### config.mk
export PLATFORM = ihp-sg13g2
export DESIGN_NAME = branch_trace_driver
export DESIGN_NICKNAME = d
export VERILOG_FILES = /design/src/rtl/branch_trace_driver.sv
export SDC_FILE = /design/constraint.sdc
export NUM_CORES = 1
export LEC_CHECK = 0
export BUFFER_PORTS_ARGS = -buffer_cell sg13g2_buf_1
export CAP_MARGIN = 15
export CORE_ASPECT_RATIO = 0.5
export CORE_MARGIN = 20
export CORE_UTILIZATION = 60
export CTS_CLUSTER_DIAMETER = 150
export CTS_CLUSTER_SIZE = 5
export DETAILED_ROUTE_END_ITERATION = 8
export PLACE_DENSITY = 0.81
export SLEW_MARGIN = 10
export SYNTH_ARGS = -nofsm -noshare
export SYNTH_HDL_FRONTEND = slang
export SYNTH_SLANG_ARGS = --single-unit
### constraint.sdc
create_clock -name clk -period 1.9 [get_ports clk]
set_input_delay 0.38 -clock clk [delete_from_list [all_inputs] [get_ports clk]]
set_output_delay 0.38 -clock clk [all_outputs]
set_load 0.1 [all_outputs]
### src/rtl/branch_trace_driver.sv
// Branch trace driver: replays a stored (index, outcome) trace into a
// predictor, scores each prediction and tracks the longest miss streak.
module branch_trace_driver #(
    parameter int K     = 4,
    parameter int DEPTH = 16,
    parameter int AW    = 4,
    parameter int HOLD  = 2,
    parameter int CW    = 8
) (
    input  logic          clk,
    input  logic          reset,
    input  logic          load_en,
    input  logic [AW-1:0] load_addr,
    input  logic [K-1:0]  load_index,
    input  logic          load_outcome,
    input  logic          start,
    input  logic [AW:0]   length,
    input  logic          prediction,
    output logic [K-1:0]  index,
    output logic          branch_outcome,
    output logic          valid,
    output logic          busy,
    output logic          done,
    output logic [CW-1:0] hit_count,
    output logic [CW-1:0] miss_count,
    output logic [CW-1:0] max_miss_streak
);

    localparam int HW = (HOLD > 1) ? $clog2(HOLD) : 1;
    localparam logic [AW:0] DEPTH_L = (AW+1)'(DEPTH);

    typedef enum logic [1:0] {IDLE, PRESENT, DONE} state_t;

    state_t        state_q, state_d;
    logic [K:0]    mem_q [DEPTH];
    logic [AW-1:0] ptr_q, ptr_d;
    logic [HW-1:0] hold_q, hold_d;
    logic [AW:0]   effLen_q, effLen_d;
    logic [K-1:0]  index_q, index_d;
    logic          outcome_q, outcome_d;
    logic          valid_q, valid_d;
    logic          busy_q, busy_d;
    logic          done_q, done_d;
    logic [CW-1:0] hit_q, hit_d;
    logic [CW-1:0] miss_q, miss_d;
    logic [CW-1:0] streak_q, streak_d;
    logic [CW-1:0] maxStreak_q, maxStreak_d;

    logic [AW:0]   reqLen;
    logic [CW-1:0] streakInc;
    logic          lastHold;
    logic          lastEntry;
    logic [K:0]    firstEntry;
    logic [K:0]    nextEntry;

    // Counters stick at all-ones instead of wrapping.
    function automatic logic [CW-1:0] satInc(input logic [CW-1:0] v);
        return (v == '1) ? v : v + CW'(1);
    endfunction

    // Trace memory: loadable only while idle, never cleared by reset.
    always_ff @(posedge clk) begin
        if (load_en && state_q == IDLE) begin
            mem_q[load_addr] <= {load_index, load_outcome};
        end
    end

    // Next-state logic: playback sequencing, entry presentation and scoring.
    always_comb begin
        state_d     = state_q;
        ptr_d       = ptr_q;
        hold_d      = hold_q;
        effLen_d    = effLen_q;
        index_d     = index_q;
        outcome_d   = outcome_q;
        valid_d     = valid_q;
        busy_d      = busy_q;
        done_d      = 1'b0;
        hit_d       = hit_q;
        miss_d      = miss_q;
        streak_d    = streak_q;
        maxStreak_d = maxStreak_q;

        reqLen     = (length > DEPTH_L) ? DEPTH_L : length;
        streakInc  = satInc(streak_q);
        lastHold   = (hold_q == HW'(HOLD - 1));
        lastEntry  = ({1'b0, ptr_q} == effLen_q - (AW+1)'(1));
        firstEntry = mem_q[0];
        nextEntry  = mem_q[ptr_q + AW'(1)];

        case (state_q)
            IDLE: begin
                if (start) begin
                    hit_d       = '0;
                    miss_d      = '0;
                    streak_d    = '0;
                    maxStreak_d = '0;
                    effLen_d    = reqLen;
                    ptr_d       = '0;
                    hold_d      = '0;
                    if (reqLen == '0) begin
                        state_d = DONE;
                        done_d  = 1'b1;
                    end else begin
                        state_d              = PRESENT;
                        valid_d              = 1'b1;
                        busy_d               = 1'b1;
                        {index_d, outcome_d} = firstEntry;
                    end
                end
            end
            PRESENT: begin
                if (hold_q == '0) begin
                    if (prediction == outcome_q) begin
                        hit_d    = satInc(hit_q);
                        streak_d = '0;
                    end else begin
                        miss_d   = satInc(miss_q);
                        streak_d = streakInc;
                        if (streakInc > maxStreak_q) begin
                            maxStreak_d = streakInc;
                        end
                    end
                end
                if (lastHold) begin
                    hold_d = '0;
                    if (lastEntry) begin
                        state_d   = DONE;
                        valid_d   = 1'b0;
                        busy_d    = 1'b0;
                        done_d    = 1'b1;
                        index_d   = '0;
                        outcome_d = 1'b0;
                    end else begin
                        ptr_d                = ptr_q + AW'(1);
                        {index_d, outcome_d} = nextEntry;
                    end
                end else begin
                    hold_d = hold_q + HW'(1);
                end
            end
            DONE: begin
                state_d = IDLE;
            end
            default: begin
                state_d = IDLE;
            end
        endcase
    end

    // State and registered outputs; reset aborts playback and clears statistics.
    always_ff @(posedge clk or posedge reset) begin
        if (reset) begin
            state_q     <= IDLE;
            ptr_q       <= '0;
            hold_q      <= '0;
            effLen_q    <= '0;
            index_q     <= '0;
            outcome_q   <= 1'b0;
            valid_q     <= 1'b0;
            busy_q      <= 1'b0;
            done_q      <= 1'b0;
            hit_q       <= '0;
            miss_q      <= '0;
            streak_q    <= '0;
            maxStreak_q <= '0;
        end else begin
            state_q     <= state_d;
            ptr_q       <= ptr_d;
            hold_q      <= hold_d;
            effLen_q    <= effLen_d;
            index_q     <= index_d;
            outcome_q   <= outcome_d;
            valid_q     <= valid_d;
            busy_q      <= busy_d;
            done_q      <= done_d;
            hit_q       <= hit_d;
            miss_q      <= miss_d;
            streak_q    <= streak_d;
            maxStreak_q <= maxStreak_d;
        end
    end

    assign index           = index_q;
    assign branch_outcome  = outcome_q;
    assign valid           = valid_q;
    assign busy            = busy_q;
    assign done            = done_q;
    assign hit_count       = hit_q;
    assign miss_count      = miss_q;
    assign max_miss_streak = maxStreak_q;

endmodule

### After elaboration in Yosys (flattened, before gate mapping)

Memory sizes are Yosys's and may differ from the RTL's.
Cells that the tools add are included.

* reduce and logical (&&, ||, !) cells: 14
* mux-type cells: 52
* eq/ne operators: 17
* add/sub/neg operators: 6
* order comparisons: 2

Operators with widths (number)
* 2-to-1 mux 8 bit: 13
* case mux 8 bit (2 select lines): 4
* 2-to-1 mux 4 bit: 7
* adder 8 x 1 -> 8 bit (second input constant): 3
* == test 8 bit (second input constant): 3
* inequality test 2 bit (second input constant): 11
* AND reduction 5 bit: 4
* 2-to-1 mux 1 bit: 16
* case mux 4 bit (2 select lines): 2
* greater-than comparator 8 bit: 1
* 2-to-1 mux 2 bit: 4
* case mux 1 bit (2 select lines): 4
* AND reduction 4 bit: 2
* AND reduction 3 bit: 2
* == test 4 x 5 -> 1 bit: 1
* greater-than comparator 5 bit (second input constant): 1
* zero test 5 bit: 1
* 2-to-1 mux 5 bit: 1
* subtractor 5 x 1 -> 5 bit (second input constant): 1
* adder 4 x 1 -> 4 bit (second input constant): 1
* case mux 2 bit (2 select lines): 1
* AND reduction 2 bit: 2
* == test 2 x 1 -> 1 bit (second input constant): 1
* zero test 2 bit: 1
* 4 further kinds: 4

* memory bits (writable): 80
* flip-flop bits (word level): 51
* logic and storage cells: 104
* input bits: 19
* output and inout port bits: 32
* memories: 1

Memory list
* mem_q: depth 16, width 5, read ports 2, clocked after Yosys merged registers in 0, write ports 1, line 35 `logic [K:0] mem_q [DEPTH];`

### Depth between registers and ports, before layout

Gate-level depths: netlist (run 1).

* word-level depth: 7
* depth in mapped cells: 12
* depth with buffers taken out: 8

### Worst setup path before layout (run 1)

Ideal clock, no wire load.

* kind: reg2reg
* from: register miss_q[0], in the netlist miss_count[0]
* to: register miss_q[2], in the netlist miss_count[2]
* clock period less this slack: 1.691 ns
* arrival time: 1.552 ns
* setup slack: 0.209 ns
* library setup time: 0.139 ns
* data required time: 1.761 ns
* path buffers: 2
* cell stages (with the launch flop): 11
* path through: dfrbpq_1 buf_2 and3_1 and2_1 and2_1 nand3_1 o21ai_1 buf_2 nor2_2 nand3_1 o21ai_1

* cells in the longest elaborated chain, start to end: 5
* elaborated cells between the ends (all ways): 8
* classes of those cells: add/sub (1); eq/ne (2); mux (4); reduce/logical (1)

RTL lines
* start, declared: line 45 `logic [CW-1:0] miss_q, miss_d;`
* start signal, assigned: line 178 `miss_q <= miss_d;`
* adder 8 x 1 -> 8 bit: line 58 `return (v == '1) ? v : v + CW'(1);`
* 2-to-1 mux 8 bit: line 58
* 2-to-1 mux 8 bit: line 114 `if (prediction == outcome_q) begin`
* 2-to-1 mux 8 bit: line 113 `if (hold_q == '0) begin`
* case mux 8 bit (2 select lines): line 91 `case (state_q)`

Parallel ways exist; a longest one is shown, timed or not. The select of a mux whose other input is x is not followed.
A chain may end at the register's enable or synchronous reset.

### Worst setup path in the final report (run 1)

* from: register streak_q[2]
* to: register maxStreak_q[3], in the netlist max_miss_streak[3]

* cells in the longest elaborated chain, start to end: 6
* elaborated cells between the ends (all ways): 10
* classes of those cells: add/sub (1); order compare (1); eq/ne (2); mux (5); reduce/logical (1)

RTL lines
* start, declared: line 46 `logic [CW-1:0] streak_q, streak_d;`
* start signal, assigned: line 179 `streak_q <= streak_d;`
* adder 8 x 1 -> 8 bit / == test 8 bit (equally long branches): line 58
* 2-to-1 mux 8 bit (*): line 58
* branches (longest 4 deep; another with greater-than comparator 8 bit)
* end signal, assigned: line 180 `maxStreak_q <= maxStreak_d;`
* end, declared: line 47 `logic [CW-1:0] maxStreak_q, maxStreak_d;`

Mark *: on every way between the ends. The select of a mux whose other input is x is not followed.

==> reports/qor.txt, run 1 <==
Starting Density -> 62.0%
YS warnings -> 1
Yosys cell types -> 35
Cell area after layout -> 14700 um^2
Diodes inserted -> 0
Insertion delay of the later-clocked pin in the worst-skew pair -> 0.37 ns
Share of total power in sequential cells -> 43.4%
Reg-to-reg critical path startpoint -> streak_q[2]
Result of the run -> finished with violations
Hold-fix buffer count after cts -> 0
Average detailed-routed wire length per instance -> 28.7 um
Required time of the worst setup path -> 2.13 ns
Buffer depth of the longest clock path -> 3
Maximum level of the CTS H-tree -> 5
Total leakage power -> 0.437 uW
Most used standard cells in the synthesized netlist -> sg13g2_dfrbpq_1, sg13g2_mux2_1, sg13g2_o21ai_1
Final hold viol count -> 0
Reg clk slew, reported paths -> 0.02 ns
Count of boundary I/O pins -> 51
Max IR drop VDD -> 9220 uV
Count of port buffers added during placement -> 50
Maximum clock frequency -> 566 MHz
Skew final -> 0.00656 ns
Int Pwr -> 8640 uW
Count of max-cap constraint violations -> 0
Worst hold endpoint -> effLen_q[2]
Share of total power in the clock network -> 29.6%
Die W -> 243 um
Power density normalized to cell area -> 810 nW/um^2
Violations in the final reports -> max-fanout violations
Final period demand of the worst path -> 1.77 ns
Placed instance area -> 13200 um^2
Number of well taps -> 0
Peak fanout along the critical path -> 7
Area of the placeable core -> 19900 um^2
Synth-to-layout area growth -> 19.3%
Y dimension of the die -> 141 um
Num rows -> 26
Total clock sinks -> 131
Post-placement worst setup slack -> 0.204 ns
Fraction of synthesized cell area taken by the top area cell type -> 52.1%
Sequential share of the synthesized area -> 52.1%
Sum Neg Setup Slack -> 0 ns
Slew HR -> 82.1%
CTS tree -> built
Power share of the combinational group -> 27.0%
Half-perimeter wire length after placement -> 16400 um
Number of nets in the final layout -> 832
GRT Resource Usage Total -> 9.11%
Post-CTS repair timing setup buffer count -> 0
Setup repair after global routing missed its margin -> false
Final setup margin -> 0.135 ns
Switching Fraction -> 27.4%
Origin of the worst min-delay path -> length[2]
Area of the mapped netlist -> 12300 um^2
Register-to-Register Setup Slack -> 0.13 ns
Wire length of the first global-routing pass -> 35900 um
Gate Count Post-Synth -> 627
Clock tree root buffer cell -> sg13g2_buf_8
Number of vias in the routed layout -> 5242
Maximum number of pins on one net before global-route repair -> 17
Number of buffers created by CTS -> 49
Fraction of the cycle the final worst path needs -> 92.9%
Yosys reg bits -> 131
Number of antenna violations at the first check in global routing -> 0
Grt total ovfl -> 0
Critical path startpoint category -> register
Vias in the first global route -> 5202
Post-CTS Resized -> 0
Type of the setup path with the least slack -> reg2reg
Number of cells on the worst reg-to-reg path -> 7
Total net switching power -> 3260 uW
First-pass iteration count of the detailed router -> 5
Dpl cells -> 762
Transition time of the tightest slew-check pin -> 0.449 ns
Area of the die -> 34300 um^2
Leading area contributor after synthesis -> sg13g2_dfrbpq_1
Hold Crit Depth -> 3
Fin cells -> 814
Hold Path Class -> in2reg
Initial DRC count -> 455
Synthesized area per cell -> 19.6 um^2
Most numerous cell in the Yosys netlist -> sg13g2_dfrbpq_1
Post-route DRC -> 0
Via density per instance -> 6.44
DRT antenna net count -> 0
Setup-failing EPs final -> 0
Number of max-fanout violations in the final report -> 1
Fraction of layout cells with a size suffix above 1 -> 6.76%
Final number of max-transition violations -> 0
Synth top area cells -> sg13g2_dfrbpq_1, sg13g2_mux2_1, sg13g2_mux4_1, sg13g2_o21ai_1, sg13g2_nor2_1
Final weighted congestion in routability-driven placement -> 0.456
Kind of end point of the critical path -> register
Routed wire length -> 23400 um
Data arrival time of the worst path -> 1.99 ns
Worst r2r dst -> max_miss_streak[3]
Main flop type after synthesis -> sg13g2_dfrbpq_1
==> logic make-up (layout without fill, tap and decap cells) <==
| kind of cell | count (synthesis) | in the layout | share of synthesized area [%] |
|---|---|---|---|
| DFF | 131 | 131 | 52.1 |
| other | 1 | 80 | 0.0589 |
| xor gates and xnor gates | 13 | 13 | 1.53 |
| and+or+nand+nor | 191 | 191 | 13.5 |
| buffers and inverters | 80 | 188 | 5.26 |
| muxes | 110 | 110 | 19.4 |
| AOI/OAI and AO/OA | 101 | 101 | 8.09 |
==> cell type report <==
type / count / area, um^2
clock buffers: 49 / 1500
clock inverters: 3 / 16.3
fillers: 778 / 5170
inverters: 32 / 174
multi-input cells: 415 / 5240
flip-flops and latches: 131 / 6420
tie cells: 80 / 581
repair buffers: 104 / 757
==> power groups by stage <==
stage          Clock (uW)  Combinational (uW)  Sequential, uW
2_1_floorplan           0                2200            5560
3_3_place_gp            0                3070            5140
3_5_place_dp            0                3140            5180
4_1_cts              3530                3200            5160
5_1_grt              3660                3420            5220
6_report             3520                3220            5170
==> flip-flops by register name (all words and copies together), names as in the netlist <==
name / cells
mem_q: 80
hit_count: 8
max_miss_streak: 8
miss_count: 8
streak_q: 8
effLen_q: 5
index: 4
ptr_q: 4
state_q: 2
branch_outcome: 1
busy: 1
done: 1
hold_q: 1
==> critical path, stage by stage, from the launching register on <==
cell	delay, ns
sg13g2_dfrbpq_1	0.23
sg13g2_nand4_1	0.34
sg13g2_nor2_2	0.24
sg13g2_a221oi_1	0.16
sg13g2_a221oi_1	0.30
sg13g2_a21o_1	0.25
sg13g2_nand2_1	0.08
sg13g2_o21ai_1	0.04
==> stage by stage <==
step,hold slack (ns),util (%),power (uW)
2_1_floorplan,0.272,-,7760
3_3_place_gp,0.289,66.3,8210
3_5_place_dp,0.300,66.3,8330
4_1_cts,0.195,74.0,11900
5_1_grt,0.197,74.0,12300
6_report,0.214,74.0,11900
==> layout by cell type (no fill, tap or decap), types with 20 or more instances in the layout <==
| cell | instances |
|---|---|
| sg13g2_o21ai_1 | 52 |
| sg13g2_inv_1 | 35 |
| sg13g2_nor2_1 | 46 |
| sg13g2_nand2_1 | 43 |
| sg13g2_dfrbpq_1 | 131 |
| sg13g2_tiehi | 80 |
| sg13g2_buf_1 | 103 |
| sg13g2_mux4_1 | 20 |
| sg13g2_a21oi_1 | 24 |
| sg13g2_mux2_1 | 90 |
| sg13g2_buf_8 | 33 |
==> routing by layer <==
metal / vias up / GRT usage, % / wire (um)
Metal5: - / 0 / 8
Metal4: 3 / 0.365 / 1100
Metal3: 205 / 13.3 / 9670
Metal2: 2404 / 24.2 / 12600
Metal1: 2630 / - / -
==> worst max-delay path by stage <==
stage,to,start,depth (start not counted)
after floorplan,miss_count[2],miss_count[0],10
after global placement,max_miss_streak[0],streak_q[2],7
after detailed placement,max_miss_streak[3],streak_q[2],7
after CTS,max_miss_streak[3],streak_q[2],7
after global routing,max_miss_streak[4],streak_q[2],7
final,max_miss_streak[3],streak_q[2],7
No activity file was read; power rests on OpenSTA's default activity.
==> inputs of run 2 (changes only) <==
--- a/config.mk
+++ b/config.mk
@@ -6,13 +6,15 @@
 export NUM_CORES = 1
 export LEC_CHECK = 0
 export BUFFER_PORTS_ARGS = -buffer_cell sg13g2_buf_1
-export CAP_MARGIN = 15
+export CELL_PAD_IN_SITES_DETAIL_PLACEMENT = 0
+export CELL_PAD_IN_SITES_GLOBAL_PLACEMENT = 1
 export CORE_ASPECT_RATIO = 0.5
 export CORE_MARGIN = 20
-export CORE_UTILIZATION = 60
+export CORE_UTILIZATION = 50
 export CTS_CLUSTER_DIAMETER = 150
 export CTS_CLUSTER_SIZE = 5
 export DETAILED_ROUTE_END_ITERATION = 8
+export GPL_TIMING_DRIVEN = 0
 export PLACE_DENSITY = 0.81
 export SLEW_MARGIN = 10
 export SYNTH_ARGS = -nofsm -noshare
==> reports/qor.txt, run 2 (same netlist as run 1, synthesis figures left out) <==
Transition time of the tightest slew-check pin -> 0.566 ns
DRT antenna net count -> 0
Vias in the first global route -> 5227
Violations in the final reports -> max-fanout violations
Initial DRC count -> 246
Maximum clock frequency -> 552 MHz
GRT Resource Usage Total -> 7.90%
Reg clk slew, reported paths -> 0.02 ns
Hold Path Class -> in2reg
Via density per instance -> 6.05
Critical path startpoint category -> register
Post-route DRC -> 0
Setup-failing EPs final -> 0
Routed wire length -> 23100 um
Diodes inserted -> 0
Number of vias in the routed layout -> 5071
Number of nets in the final layout -> 856
Final hold viol count -> 0
Area of the placeable core -> 23500 um^2
Post-placement worst setup slack -> -0.235 ns
Peak fanout along the critical path -> 8
Kind of end point of the critical path -> register
Buffer depth of the longest clock path -> 3
CTS tree -> built
Count of port buffers added during placement -> 43
Data arrival time of the worst path -> 2.06 ns
Number of buffers created by CTS -> 49
Average detailed-routed wire length per instance -> 27.6 um
Count of max-cap constraint violations -> 0
Clock tree root buffer cell -> sg13g2_buf_8
Num rows -> 28
Total clock sinks -> 131
Final number of max-transition violations -> 0
Max IR drop VDD -> 18200 uV
Register-to-Register Setup Slack -> 0.09 ns
Slew HR -> 77.4%
Power density normalized to cell area -> 803 nW/um^2
Maximum level of the CTS H-tree -> 5
Starting Density -> 52.5%
Final period demand of the worst path -> 1.81 ns
Wire length of the first global-routing pass -> 35900 um
Final setup margin -> 0.0873 ns
Y dimension of the die -> 151 um
Setup crit start -> ptr_q[1]
Reg-to-reg critical path startpoint -> ptr_q[1]
Half-perimeter wire length after placement -> 17200 um
Count of boundary I/O pins -> 51
Skew final -> 0.00576 ns
Placed instance area -> 13400 um^2
Insertion delay of the later-clocked pin in the worst-skew pair -> 0.36 ns
Type of the setup path with the least slack -> reg2reg
Setup repair after global routing missed its margin -> true
Cell area after layout -> 15000 um^2
Final-layout fill cell count -> 1106
Total leakage power -> 0.636 uW
First-pass iteration count of the detailed router -> 4
Final weighted congestion in routability-driven placement -> 0.475
Required time of the worst setup path -> 2.14 ns
Die W -> 262 um
CP Capture Point -> index[3]
Number of cells on the worst reg-to-reg path -> 9
Maximum number of pins on one net before global-route repair -> 17
Number of max-fanout violations in the final report -> 1
Fraction of layout cells with a size suffix above 1 -> 9.31%
Synth-to-layout area growth -> 21.9%
Fraction of the cycle the final worst path needs -> 95.4%
Result of the run -> finished with violations
Most common library cell in the layout ignoring fill and taps -> sg13g2_dfrbpq_1
Flip-flop count of the largest register after layout -> 80
Commonest cells after routing, fill and taps aside -> sg13g2_dfrbpq_1, sg13g2_buf_1, sg13g2_mux2_1
Number of well taps -> 0
Worst r2r dst -> index[3]
Largest Register -> mem_q
Grt total ovfl -> 0
Area of the die -> 39500 um^2
Number of antenna violations at the first check in global routing -> 0
## run 2: how the worst min path moves through the flow
stage	startpoint	endpoint	cells past startpoint
2_1_floorplan	effLen_q[3]	effLen_q[3]	2
3_3_place_gp	miss_count[6]	miss_count[6]	2
3_5_place_dp	effLen_q[3]	effLen_q[3]	2
4_1_cts	length[3]	effLen_q[3]	3
5_1_grt	length[3]	effLen_q[3]	3
6_report	length[3]	effLen_q[3]	3
## run 2: what timing repair did
item,CTS,global route
gates cloned,0,0
setup endpoints to repair,4,14
hold buffers,0,0
pin swaps,0,2
setup buffers,0,3
resized for setup,4,4
## run 2: power by group
| part | internal (uW) | total [uW] | switching (uW) |
|---|---|---|---|
| logic | 1500 | 3450 | 1960 |
| registers | 4780 | 5090 | 302 |
| clock network | 2500 | 3510 | 1020 |
## run 2: per-stage QoR
step                total power [uW]  hold WS [ns]  utilization, %  TNS [ns]  instances
floorplan                       7760         0.272               -         0        706
global placement                8400         0.288            56.2     -2.47        749
detailed placement              8540         0.300            57.3    -0.818        783
CTS                            12100         0.184            63.8         0        835
global route                   12500         0.185            64.0   -0.0176        838
finish                         12100         0.206            64.0         0        838
## run 2: area by class of cell
cell class	count	area, um^2	share of cell area, %
clock inverter	3	16.3	0.109
buffer	48	474	3.15
tie	80	581	3.87
clock buffer	49	1500	10.0
inverter	32	174	1.16
multi-input combinational	415	5250	35.0
sequential	131	6420	42.7
timing repair buffer	80	597	3.98
## run 2: critical path, stage by stage, from the launching register on
cell and delay (ns):
sg13g2_dfrbpq_1 0.16, sg13g2_buf_1 0.11, sg13g2_buf_1 0.17, sg13g2_buf_2 0.20
sg13g2_buf_2 0.16, sg13g2_buf_4 0.18, sg13g2_mux4_1 0.30, sg13g2_mux4_1 0.22
sg13g2_a221oi_1 0.15, sg13g2_inv_1 0.06
## run 2: layer usage
layer   GRT usage (%)  wire length [um]  vias up
Metal1              -                 -     2671
Metal2           20.7             12800     2298
Metal3           12.1              9690      100
Metal4         0.0115               596        2
Metal5              0                40        -
==> inputs of run 3 (changes only) <==
--- a/config.mk
+++ b/config.mk
@@ -14,8 +14,8 @@
 export CTS_CLUSTER_DIAMETER = 150
 export CTS_CLUSTER_SIZE = 5
 export DETAILED_ROUTE_END_ITERATION = 8
-export GPL_TIMING_DRIVEN = 0
 export PLACE_DENSITY = 0.81
+export REMOVE_ABC_BUFFERS = 1
 export SLEW_MARGIN = 10
 export SYNTH_ARGS = -nofsm -noshare
 export SYNTH_HDL_FRONTEND = slang
==> reports/qor.txt, run 3 (same netlist as run 1, synthesis figures left out) <==
Slew HR -> 81.7%
Final setup margin -> 0.200 ns
Count of port buffers added during placement -> 50
Final-layout fill cell count -> 1140
Flip-flop count of the largest register after layout -> 80
Number of vias in the routed layout -> 4987
Util after Layout -> 62.9%
Power share of the combinational group -> 26.8%
Via density per instance -> 6.05
Half-perimeter wire length after placement -> 16400 um
Skew final -> 0.00631 ns
Transition time of the tightest slew-check pin -> 0.460 ns
Hold Path Class -> in2reg
Number of well taps -> 0
Gate family responsible for the most delay along the worst path -> compound AO/OA/AOI/OAI gates
Setup repair after global routing missed its margin -> false
Starting Density -> 52.5%
Count of max-cap constraint violations -> 0
Register-to-Register Setup Slack -> 0.20 ns
Post-CTS Resized -> 0
Total clock sinks -> 131
Critical path startpoint category -> register
Sum Neg Setup Slack -> 0 ns
Worst hold endpoint -> effLen_q[2]
Power density normalized to cell area -> 799 nW/um^2
Maximum number of pins on one net before global-route repair -> 17
Number of max-fanout violations in the final report -> 1
Synth-to-layout area growth -> 20.0%
Final number of max-transition violations -> 0
Average detailed-routed wire length per instance -> 26.4 um
Initial DRC count -> 234
Fraction of layout cells with a size suffix above 1 -> 7.40%
Number of buffers created by CTS -> 49
CP max-delay cell -> sg13g2_nand4_1
Peak fanout along the critical path -> 7
Final weighted congestion in routability-driven placement -> 0.460
Final hold viol count -> 0
Hold Crit Depth -> 3
Final period demand of the worst path -> 1.70 ns
Count of boundary I/O pins -> 51
Critical path's most frequent cell -> sg13g2_a221oi_1
Required time of the worst setup path -> 2.13 ns
Wire length of the first global-routing pass -> 34500 um
Area of the die -> 39500 um^2
Crit-path max cell delay -> 0.34 ns
Hold-fix buffer count after cts -> 0
Maximum level of the CTS H-tree -> 5
Metal3 Wirelength -> 9240 um
Dpl cells -> 772
Setup crit start -> streak_q[2]
Number of antenna violations at the first check in global routing -> 0
Origin of the worst min-delay path -> length[2]
Share of total power in the clock network -> 29.7%
Max IR drop VDD -> 11000 uV
Die W -> 262 um
Reg clk slew, reported paths -> 0.02 ns
Most common library cell in the layout ignoring fill and taps -> sg13g2_dfrbpq_1
Reg-to-reg critical path startpoint -> streak_q[2]
Data arrival time of the worst path -> 1.93 ns
Post-route DRC -> 0
Num rows -> 28
Fin cells -> 824
Setup-failing EPs final -> 0
Commonest cells after routing, fill and taps aside -> sg13g2_dfrbpq_1, sg13g2_buf_1, sg13g2_mux2_1
Routed wire length -> 21800 um
DRT antenna net count -> 0
Violations in the final reports -> max-fanout violations
Y dimension of the die -> 151 um
Total net switching power -> 3160 uW
Clock tree root buffer cell -> sg13g2_buf_8
Buffer depth of the longest clock path -> 3
Total leakage power -> 0.640 uW
Metal2 WL -> 12100 um
Type of the setup path with the least slack -> reg2reg
Number of nets in the final layout -> 842
CTS tree -> built
Maximum clock frequency -> 588 MHz
Post-CTS repair timing setup buffer count -> 0
Worst r2r dst -> max_miss_streak[4]
Metal4 WL -> 415 um
Post-placement worst setup slack -> 0.226 ns
Fraction of the cycle the final worst path needs -> 89.5%
Largest Register -> mem_q
Grt total ovfl -> 0
First-pass iteration count of the detailed router -> 4
Int Pwr -> 8650 uW
Switching Fraction -> 26.7%
Result of the run -> finished with violations
Number of cells on the worst reg-to-reg path -> 7
Share of total power in sequential cells -> 43.5%
Sum of buffers and inverters on the critical path -> 0
Cell-by-cell listing of the critical path -> nand4_1 > nor2_2 > a221oi_1 > a221oi_1 > a21o_1 > nand2_1 > o21ai_1
Kind of end point of the critical path -> register
Insertion delay of the later-clocked pin in the worst-skew pair -> 0.37 ns
Area of the placeable core -> 23500 um^2
GRT Resource Usage Total -> 7.47%
Diodes inserted -> 0
Vias in the first global route -> 5181
[run 3: worst max path at each step]
| stage | to | cells past startpoint | slack, ns |
|---|---|---|---|
| floorplan | branch_outcome | 5 | 0.01 |
| global placement | max_miss_streak[0] | 7 | 0.32 |
| detailed placement | max_miss_streak[5] | 7 | 0.23 |
| CTS | max_miss_streak[4] | 7 | 0.23 |
| global route | max_miss_streak[0] | 7 | 0.07 |
| finish | max_miss_streak[4] | 7 | 0.20 |
[run 3: through the flow]
step	total power, uW	hold slack [ns]	instance area (um^2)
after global placement	8280	0.291	13300
after detailed placement	8330	0.298	13300
after CTS	11900	0.181	14800
after floorplan	7610	0.272	12400
after global routing	12300	0.189	14800
final	11800	0.204	14800
[run 3: routing by layer]
metal	part of all wire, %	global-route usage (%)	up-vias
Metal1	-	-	2641
Metal4	1.9	0.0115	0
Metal2	56	19.6	2263
Metal3	42	11.3	83
Metal5	0	0	-
[run 3: final cells by class]
cell class	count	area [um^2]	share of cell area, %
sequential	131	6420	43.4
multi-input combinational	415	5240	35.5
clock buffer	49	1500	10.2
timing repair buffer	114	840	5.69
tie	80	581	3.93
inverter	32	174	1.18
clock inverter	3	16.3	0.111
[run 3: worst min-delay path: cells and delay by family]
family | cells | cell delay, ns
AOI/OAI and AO/OA | 1 | 0.05
buffers and inverters | 1 | 0.06
and+or+nand+nor | 1 | 0.04
[run 3: power groups by stage]
stage	combinational (uW)	clock, uW	sequential, uW
after floorplan	1880	0	5730
after global placement	3120	0	5150
after detailed placement	3160	0	5170
after CTS	3170	3550	5150
after global routing	3390	3680	5210
final	3160	3510	5140
